[src/rtl/mem_request_arbiter_pkg.sv]
// Shared types for the memory request arbiter: FSM states, arbitration modes
// and the index-width helper used for requester pointers.
package mem_req_pkg;

  typedef enum logic [1:0] {
    IDLE   = 2'd0,
    GRANT  = 2'd1,
    HALTED = 2'd2
  } arb_state_t;

  localparam int ARB_RR    = 0;
  localparam int ARB_FIXED = 1;

  function automatic int idx_w(input int n);
    return (n > 1) ? $clog2(n) : 1;
  endfunction

endpackage

[src/rtl/mem_request_arbiter_if.sv]
// Requester-side and memory-side bus bundle. The arbiter uses the master view;
// requesters and the memory controller model use the slave view.
interface mem_request_arbiter_if #(
  parameter int NREQ = 2,
  parameter int AW   = 32,
  parameter int DW   = 32
);
  logic [NREQ-1:0]    req_ren;
  logic [NREQ-1:0]    req_wen;
  logic [NREQ*AW-1:0] req_addr;
  logic [NREQ*DW-1:0] req_wdata;
  logic [NREQ-1:0]    req_hit;
  logic [DW-1:0]      req_rdata;
  logic               mem_ren;
  logic               mem_wen;
  logic [AW-1:0]      mem_addr;
  logic [DW-1:0]      mem_wdata;
  logic               mem_hit;
  logic [DW-1:0]      mem_rdata;

  modport master (
    input  req_ren, req_wen, req_addr, req_wdata, mem_hit, mem_rdata,
    output req_hit, req_rdata, mem_ren, mem_wen, mem_addr, mem_wdata
  );

  modport slave (
    output req_ren, req_wen, req_addr, req_wdata, mem_hit, mem_rdata,
    input  req_hit, req_rdata, mem_ren, mem_wen, mem_addr, mem_wdata
  );
endinterface

[src/rtl/mem_request_arbiter_rr_arbiter.sv]
// Combinational winner select: round-robin from a pointer, or lowest index first.
module rr_arbiter
  import mem_req_pkg::*;
#(
  parameter int NREQ     = 2,
  parameter int ARB_MODE = ARB_RR,
  localparam int IW      = idx_w(NREQ)
) (
  input  logic [NREQ-1:0] pending,
  input  logic [IW-1:0]   ptr,
  output logic [NREQ-1:0] grant,
  output logic [IW-1:0]   idx,
  output logic            any
);

  int cand;

  // Scan offsets from the far end so the smallest offset from the pointer wins.
  always_comb begin
    grant = '0;
    idx   = '0;
    any   = 1'b0;
    cand  = 0;
    for (int k = NREQ - 1; k >= 0; k--) begin
      cand = (ARB_MODE == ARB_FIXED) ? k : ((int'(ptr) + k) % NREQ);
      if (pending[IW'(cand)]) begin
        idx = IW'(cand);
        any = 1'b1;
      end else begin
        any = any;
      end
    end
    grant[idx] = any;
  end

endmodule

[src/rtl/mem_request_arbiter.sv]
// Arbitrates NREQ level-held requesters onto one memory port, holding each
// grant until mem_hit or watchdog expiry; halt drains into a terminal state.
module mem_request_arbiter
  import mem_req_pkg::*;
#(
  parameter int NREQ     = 2,
  parameter int AW       = 32,
  parameter int DW       = 32,
  parameter int ARB_MODE = ARB_RR,
  parameter int TIMEOUT  = 255
) (
  input  logic                   CLK,
  input  logic                   RST,
  input  logic                   halt,
  mem_request_arbiter_if.master  bus,
  output logic                   busy,
  output logic                   halted,
  output logic                   timeout_err
);

  localparam int IW = idx_w(NREQ);
  localparam int CW = (TIMEOUT > 0) ? $clog2(TIMEOUT + 1) : 1;
  localparam logic [CW-1:0] CNT_LAST = (TIMEOUT > 0) ? CW'(TIMEOUT - 1) : '0;

  arb_state_t    state_q, state_d;
  logic [IW-1:0] ptr_q, ptr_d;
  logic [IW-1:0] sel_q, sel_d;
  logic [CW-1:0] cnt_q, cnt_d;
  logic          err_q, err_d;
  logic          ren_q, ren_d;
  logic          wen_q, wen_d;
  logic [AW-1:0] addr_q, addr_d;
  logic [DW-1:0] wdata_q, wdata_d;

  logic [NREQ-1:0] pending;
  logic [NREQ-1:0] win_grant;
  logic [IW-1:0]   win_idx;
  logic            win_any;
  logic [AW-1:0]   win_addr;
  logic [DW-1:0]   win_wdata;
  logic [IW-1:0]   next_ptr;
  logic            done;
  logic            in_grant;

  assign pending  = bus.req_ren | bus.req_wen;
  assign next_ptr = (sel_q == IW'(NREQ - 1)) ? '0 : sel_q + IW'(1);
  assign in_grant = (state_q == GRANT);

  rr_arbiter #(
    .NREQ     (NREQ),
    .ARB_MODE (ARB_MODE)
  ) u_arb (
    .pending (pending),
    .ptr     (ptr_q),
    .grant   (win_grant),
    .idx     (win_idx),
    .any     (win_any)
  );

  // Route the winner's address and write data toward the latch.
  always_comb begin
    win_addr  = '0;
    win_wdata = '0;
    for (int i = 0; i < NREQ; i++) begin
      if (win_idx == IW'(i)) begin
        win_addr  = bus.req_addr[i*AW +: AW];
        win_wdata = bus.req_wdata[i*DW +: DW];
      end else begin
        win_addr  = win_addr;
      end
    end
  end

  // Next-state, latch and watchdog logic.
  always_comb begin
    state_d = state_q;
    ptr_d   = ptr_q;
    sel_d   = sel_q;
    cnt_d   = cnt_q;
    err_d   = err_q;
    ren_d   = ren_q;
    wen_d   = wen_q;
    addr_d  = addr_q;
    wdata_d = wdata_q;
    done    = 1'b0;
    case (state_q)
      IDLE: begin
        if (halt) begin
          state_d = HALTED;
        end else if (win_any) begin
          sel_d   = win_idx;
          wen_d   = |(win_grant & bus.req_wen);
          ren_d   = ~wen_d & (|(win_grant & bus.req_ren));
          addr_d  = win_addr;
          wdata_d = win_wdata;
          state_d = GRANT;
        end else begin
          state_d = IDLE;
        end
      end
      GRANT: begin
        // A hit on the expiring cycle is a normal completion.
        if (bus.mem_hit) begin
          done = 1'b1;
        end else if ((TIMEOUT > 0) && (cnt_q == CNT_LAST)) begin
          done  = 1'b1;
          err_d = 1'b1;
        end else if (TIMEOUT > 0) begin
          cnt_d = cnt_q + CW'(1);
        end else begin
          cnt_d = cnt_q;
        end
        if (done) begin
          cnt_d   = '0;
          state_d = halt ? HALTED : IDLE;
          ptr_d   = (ARB_MODE == ARB_RR) ? next_ptr : ptr_q;
        end else begin
          state_d = GRANT;
        end
      end
      HALTED:  state_d = HALTED;
      default: state_d = IDLE;
    endcase
  end

  // State and latch registers.
  always_ff @(posedge CLK) begin
    if (RST) begin
      state_q <= IDLE;
      ptr_q   <= '0;
      sel_q   <= '0;
      cnt_q   <= '0;
      err_q   <= 1'b0;
      ren_q   <= 1'b0;
      wen_q   <= 1'b0;
      addr_q  <= '0;
      wdata_q <= '0;
    end else begin
      state_q <= state_d;
      ptr_q   <= ptr_d;
      sel_q   <= sel_d;
      cnt_q   <= cnt_d;
      err_q   <= err_d;
      ren_q   <= ren_d;
      wen_q   <= wen_d;
      addr_q  <= addr_d;
      wdata_q <= wdata_d;
    end
  end

  // Memory side is quiet outside GRANT; hit is steered to the latched owner.
  always_comb begin
    bus.mem_ren   = in_grant & ren_q;
    bus.mem_wen   = in_grant & wen_q;
    bus.mem_addr  = in_grant ? addr_q : '0;
    bus.mem_wdata = in_grant ? wdata_q : '0;
    bus.req_rdata = bus.mem_rdata;
    bus.req_hit   = '0;
    bus.req_hit[sel_q] = in_grant & bus.mem_hit;
  end

  assign busy        = in_grant;
  assign halted      = (state_q == HALTED);
  assign timeout_err = err_q;

endmodule
[src/flat_wrapper.sv]
// flat-port wrapper written by rule: the top's interface ports become plain ports
module mem_request_arbiter_flat import mem_req_pkg::*;
#(
  parameter int NREQ     = 2,
  parameter int AW       = 32,
  parameter int DW       = 32,
  parameter int ARB_MODE = ARB_RR,
  parameter int TIMEOUT  = 255
)
  (CLK, RST, halt, busy, halted, timeout_err, bus_req_ren, bus_req_wen, bus_req_addr, bus_req_wdata, bus_mem_hit, bus_mem_rdata, bus_req_hit, bus_req_rdata, bus_mem_ren, bus_mem_wen, bus_mem_addr, bus_mem_wdata);
  mem_request_arbiter_if #(.NREQ(NREQ), .AW(AW), .DW(DW)) bus_i ();
  input  logic CLK;
  input  logic RST;
  input  logic halt;
  output logic busy;
  output logic halted;
  output logic timeout_err;
  input wire logic [$bits(bus_i.req_ren)-1:0] bus_req_ren;
  input wire logic [$bits(bus_i.req_wen)-1:0] bus_req_wen;
  input wire logic [$bits(bus_i.req_addr)-1:0] bus_req_addr;
  input wire logic [$bits(bus_i.req_wdata)-1:0] bus_req_wdata;
  input wire logic [$bits(bus_i.mem_hit)-1:0] bus_mem_hit;
  input wire logic [$bits(bus_i.mem_rdata)-1:0] bus_mem_rdata;
  output wire logic [$bits(bus_i.req_hit)-1:0] bus_req_hit;
  output wire logic [$bits(bus_i.req_rdata)-1:0] bus_req_rdata;
  output wire logic [$bits(bus_i.mem_ren)-1:0] bus_mem_ren;
  output wire logic [$bits(bus_i.mem_wen)-1:0] bus_mem_wen;
  output wire logic [$bits(bus_i.mem_addr)-1:0] bus_mem_addr;
  output wire logic [$bits(bus_i.mem_wdata)-1:0] bus_mem_wdata;
  assign bus_i.req_ren = bus_req_ren;
  assign bus_i.req_wen = bus_req_wen;
  assign bus_i.req_addr = bus_req_addr;
  assign bus_i.req_wdata = bus_req_wdata;
  assign bus_i.mem_hit = bus_mem_hit;
  assign bus_i.mem_rdata = bus_mem_rdata;
  assign bus_req_hit = bus_i.req_hit;
  assign bus_req_rdata = bus_i.req_rdata;
  assign bus_mem_ren = bus_i.mem_ren;
  assign bus_mem_wen = bus_i.mem_wen;
  assign bus_mem_addr = bus_i.mem_addr;
  assign bus_mem_wdata = bus_i.mem_wdata;
  mem_request_arbiter #(.NREQ(NREQ), .AW(AW), .DW(DW), .ARB_MODE(ARB_MODE), .TIMEOUT(TIMEOUT)) u_core (.CLK(CLK), .RST(RST), .halt(halt), .bus(bus_i), .busy(busy), .halted(halted), .timeout_err(timeout_err));
endmodule
[config.mk]
export PLATFORM = ihp-sg13g2
export DESIGN_NAME = mem_request_arbiter_flat
export DESIGN_NICKNAME = d
export VERILOG_FILES = /design/src/rtl/mem_request_arbiter_pkg.sv /design/src/rtl/mem_request_arbiter_if.sv /design/src/rtl/mem_request_arbiter_rr_arbiter.sv /design/src/rtl/mem_request_arbiter.sv /design/src/flat_wrapper.sv
export SDC_FILE = /design/constraint.sdc
export NUM_CORES = 1
export LEC_CHECK = 0
export ABC_AREA = 1
export BUFFER_PORTS_ARGS = -buffer_cell sg13g2_buf_2
export CAP_MARGIN = 20
export CORE_MARGIN = 18
export CORE_UTILIZATION = 52
export DETAILED_ROUTE_END_ITERATION = 7
export PLACE_DENSITY = 0.94
export REMOVE_ABC_BUFFERS = 1
export SLEW_MARGIN = 40
export SYNTH_ARGS = -nofsm -noshare
export SYNTH_HDL_FRONTEND = slang
export SYNTH_SLANG_ARGS = --single-unit
[constraint.sdc]
create_clock -name CLK -period 2.65 [get_ports CLK]
set_clock_uncertainty 0.05 [all_clocks]
set_input_delay 0.3975 -clock CLK [delete_from_list [all_inputs] [get_ports CLK]]
set_output_delay 0.3975 -clock CLK [all_outputs]
set_load 0.03 [all_outputs]
# Yosys cells after proc, flatten, opt, wreduce, memory -nomap -nowiden
# Cells that the tools add are included.
# word_totals
regBits,79
in_bits,168
output_inout_bits,103
elab_cells,72
# classes
n_addsub,3
magnitude_cmp,6
eq_ne,5
n_mux,28
n_bitwise,12
reduce_logical,9
# ops
op,n
32-bit 2-to-1 mux,4
8-bit 2-to-1 mux,3
1-bit 2-to-1 mux,15
3-bit AND reduction,3
8-bit by 1-bit adder with 8-bit output (second input constant),1
2-bit AND,4
8-bit equality test (second input constant),1
1-bit by 3-bit less-than comparator with 1-bit output (second input constant),2
2-bit 2-to-1 mux,3
2-bit case mux with 3 select lines,1
1-bit AND,4
1-bit by 2-bit less-than comparator with 1-bit output (second input constant),2
2-bit OR reduction,2
1-bit NOT,3
1-bit adder (second input constant),2
1-bit demux with 1-bit select,2
2-bit by 1-bit equality test with 1-bit output (second input constant),1
2-bit equality test (second input constant),1
1-bit >= comparator (second input constant),2
1-bit logical AND,2
2-bit logical NOT,1
2-bit by 1-bit != test with 1-bit output (second input constant),1
2-bit != test (second input constant),1
2-bit AND reduction,1
1-bit bitwise OR,1

# Longest topological paths before layout
# logic_depth
ltp_word,15
ltp_mapped,9
ltp_nobuf,8

# By module
# Synthesis repeated with hierarchy kept, for this count alone.
# unflattened
cells_unflattened,577
hier_area_um2,8279.1
# by_module_without_submodules
module,instances,cells_each,area_per_inst_um2,seq_area_each_um2
mem_request_arbiter,1,571,8228.3,3870.1
rr_arbiter,1,6,50.8,0.0

# Least setup slack after synthesis
# No wires, ideal clock.
# synth_timing
path_kind,register to output
from,register u_core.state_q[0]
to,output port bus_mem_addr[21]
arrival_time_ns,0.831
required_time_ns,2.203
slack_ns,1.372
path_stages_with_launch,8
n_path_buf,3
path_cell_list,dfrbpq_1 inv_4 nor2_2 buf_8 inv_8 buf_4 buf_2 nor2b_1
# synth_via
elab_chain_len,2
# synth_lines
item,line,rtl
from (decl),mem_request_arbiter.sv:25,"arb_state_t state_q, state_d;"
from (signal assigned),mem_request_arbiter.sv:139,state_q <= state_d;
2-bit by 1-bit equality test with 1-bit output,mem_request_arbiter.sv:47,assign in_grant = (state_q == GRANT);
named net busy,flat_wrapper.sv:15,output logic busy;
32-bit 2-to-1 mux,mem_request_arbiter.sv:155,bus.mem_addr = in_grant ? addr_q : '0;
to (decl),flat_wrapper.sv:28,output wire logic [$bits(bus_i.mem_addr)-1:0] bus_mem_addr;
# The timed path passes the listed nets, and every way through them passes these cells.

# Worst setup path in the final report
# layout_timing
from,register u_core.state_q[0]
to,output port bus_mem_addr[31]
# layout_via
elab_chain_len,2
# layout_lines
item,line
2-bit by 1-bit equality test with 1-bit output,mem_request_arbiter.sv:47
32-bit 2-to-1 mux,mem_request_arbiter.sv:155
# Every way passes these cells.

==> results.txt <==
- Outcome: finished, violations left
- Violated checks: fanout limit
- X dimension of the die: 165 um
* Number of synthesized register bits: between 70 and 80
- Of the total power, the clock network draws 0.264.
- Data arrives at the worst endpoint at approximately 1500 ps.
- The floorplan step set the die height to about 170 um.
- Clock latency on the worst-skew pair, taken at its later pin, is ~320 ps.
- For this run, global-route usage on Metal2 was measured as 0.262.
- Yosys top cell by area: sg13g2_dfrbpq_1
- Number of max-fanout violations in the final report: 1
* Final slew viol count: 0
* Slack of the critical path: around 730 ps
- The filler cells instantiated in the layout total approximately 860.
- The initial utilization of the core area, before any placement, comes to 0.525.
- The smallest clock period supported by the final layout is computed as 1920 ps.
- The detail route stage leaves a number of antenna-violating nets equal to 0.
- After detailed placement, the design holds a cell count of roughly 840.
* Post-route clock period utilization: 0.725
* Largest cells by area after synthesis: sg13g2_dfrbpq_1 44%, sg13g2_a21oi_2 9.8%, sg13g2_a21oi_1 8.2%, sg13g2_o21ai_1 7.3%, sg13g2_nor2b_1 7.2%
* Part of the Yosys area used for sequential elements: 0.444
- The multi-input combinational cells in the finished layout cover a total of 3780 um2.
- The flow inserted 0 tap cells.
- TritonCTS built the clock tree.
* Number of standard cells in the layout, taps in and fillers out: 860
* Die area: ~27000 um2
- Setup slack on the worst flop-to-flop path: around 1100 ps
- Transition at the pin with the smallest max-transition slack: roughly 410 ps
- Type of destination of the critical path: output port
- Clock H-tree levels: 4
- The tree is rooted in a sg13g2_buf_4.
- Overall power consumption after layout is estimated at 2870 uW.
* Worst Setup Start Kind: register
- The number of buffers and inverters on the critical path is 6.
- CTS Buffer Depth: 2
- The most used flip-flop cell after synthesis is sg13g2_dfrbpq_1.
- For this run, the number of Yosys warnings is 1.
- VDD sags by at most roughly 0.0037 V.
- Setup repair after global routing left no endpoint under its margin.
- Global routing's busiest layer: Metal2
* Std-Cell Core Area: between 15000 and 20000 um2
- Internal power: between 2000 and 2500 uW
- The min-delay analysis places its worst path in the category input port to register.
- Registers take between 3000 and 4000 um2.
- Clock-pin slew on the worst setup and hold paths: ~30 ps
- Setup violations, final: 0
- The slowest stage of the critical path belongs to the cell sg13g2_dfrbpq_1.
- GP Congestion: between 0.5 and 0.6
- Antenna violations before repair: 0
- Traced cell by cell, the critical path runs through inv_4, nor2_2, inv_8, buf_1, buf_1, buf_1, nor2b_1, buf_2.
* Via count of the first global-routing pass: about 4700
- After legalization and detailed placement, the total HPWL measured between 15000 and 20000 um.
- Quantity of hold-fixing buffers added after cts: 0
* Cell area power density: 258 nW/um2
* NetSw: approximately 520 uW
- Combined area of all synthesized cells: approximately 8700 um2
- The first global-routing pass estimated approximately 32000 um of wire.
- In the global route stage, Metal4 resource usage came out at 0.
- Synthesis-to-finish area growth: 27.4%
* CTS-repair resized insts: 0
- Largest net degree at the start of global routing: 17
- Sorting the synthesized cells by how often they occur yields 79 x sg13g2_a21oi_1, 79 x sg13g2_dfrbpq_1, 79 x sg13g2_nand2_1.
- Summing over every cut layer, the via total after detailed routing is 4500.
* Number of failing hold endpoints at the final stage: 0
- Averaged over all synthesized cells, the footprint is 15.4 um2.
- In the global route stage, overall resource usage came out at 0.105.
- Count of boundary I/O pins: roughly 270
* Cells after synthesis: approximately 570
* Via density: between 5 and 6
* Number of detailed-route iterations in the first pass: 4
- Of the cells placed in the final design, the portion with a size suffix greater than 1 is 0.355.
- Netlist cell types: 26
- Across the run, the number of max-cap violations was 0.
- Share of the synthesized area in the top cell type: 0.444
- Leakage power total: approximately 0.41 uW
- After detailed routing, the number of remaining DRC violations is 0.
- Cell row count: 34
* Number of design-rule violations left by the first detailed-router iteration: 266
* Category of cells accounting for the largest share of critical-path delay: buffers and inverters
- Routed WL: between 20000 and 25000 um
- Switching fraction of total power: 0.183
- The clock drives between 70 and 80 sinks.
* Port buffer count: 206
* Postcts setup bufs: 0
- Most numerous cell on the critical path: sg13g2_buf_1
- Timing analysis after detailed placement gives a worst setup slack of a little over 800 ps.
- In the global route stage, Metal3 resource usage came out at 0.164.
- STA puts the critical path data required time at between 2000 and 2500 ps.
* Final-layout worst hold slack: 181 ps
* Number of inserted diodes: 0
- Normalized max-slew margin: 0.838
- Of all nets on the critical path, the largest fanout is 8.
- Of the total power, combinational logic draws 0.122.
* Sequential Power Share: 0.614
- Summed over all failing endpoints, the final setup total negative slack is 0 ps.
* Remaining global-route overflow: 0
- Achievable clock frequency: between 500 and 600 MHz
- The critical path in this run is classified as register to output port.
- Wirelength per Cell: ~25 um
- TritonCTS Buffers: 17
* Maximum cell stage delay along the critical path: 210 ps
* Final #Nets: approximately 1000
## cell families after synthesis
kind of cell | after synthesis | synth area share
AO/OA/AOI/OAI | 208 | 0.253
XOR/XNOR | 2 | 0.00333
buffers and inverters | 92 | 0.122
flip-flops | 79 | 0.444
other | 1 | 0.000832
AND/OR/NAND/NOR | 185 | 0.176
## state kept, by name, indices dropped and copies added, names as in the netlist
| register | flops |
|---|---|
| u_core.wdata_q | 32 |
| u_core.addr_q | 32 |
| u_core.ren_q | 1 |
| u_core.ptr_q | 1 |
| u_core.timeout_err | 1 |
| u_core.sel_q | 1 |
| u_core.cnt_q | 8 |
| u_core.state_q | 2 |
| u_core.wen_q | 1 |
## area by class of cell
class,count,share of cell area
tie cells,79,0.0516
clock inverters,1,0.000490
repair buffers,272,0.212
multi-input cells,395,0.340
inverters,17,0.0119
clock buffers,17,0.0353
flip-flops and latches,79,0.348
## power by group through the flow
stage | Clock [uW] | Combinational [uW] | Sequential [uW]
floorplan | 0 | 223 | 1760
global placement | 0 | 336 | 1770
detailed placement | 0 | 344 | 1780
CTS | 774 | 345 | 1760
global route | 829 | 383 | 1770
finish | 756 | 349 | 1760
## metrics by stage
step                 util  area [um2]
floorplan               -        8350
global placement    0.646       10700
detailed placement  0.646       10700
CTS                 0.669       11100
global route        0.669       11100
finish              0.669       11100
## per-layer routing
metal,part of all wire,wire [um]
Metal2,0.53,11400
Metal3,0.44,9350
Metal4,0.019,409
Metal5,0.011,246
## cell usage in the layout, fill, tap and decap left out, drive strengths merged
master	instances
a21oi	138
nand2	82
nor3	4
xor2	1
nand2b	3
o21ai	70
nor2b	69
and3	1
tiehi	79
inv	18
xnor2	1
nor2	19
dfrbpq	79
buf	289
nand3	7
## final timing paths
check,depth (start not counted),end,startpoint
worst min register to register,2,u_core.timeout_err$_SDFFE_PP0P_,u_core.timeout_err$_SDFFE_PP0P_
worst max-delay path,8,bus_mem_addr[31],u_core.state_q[0]$_SDFF_PP0_
worst max register to register,7,u_core.wdata_q[4]$_SDFFE_PP0P_,u_core.state_q[1]$_SDFF_PP0_
worst min-delay path,2,u_core.ren_q$_SDFFE_PP0P_,RST
Power figures use the tool's default switching activity.
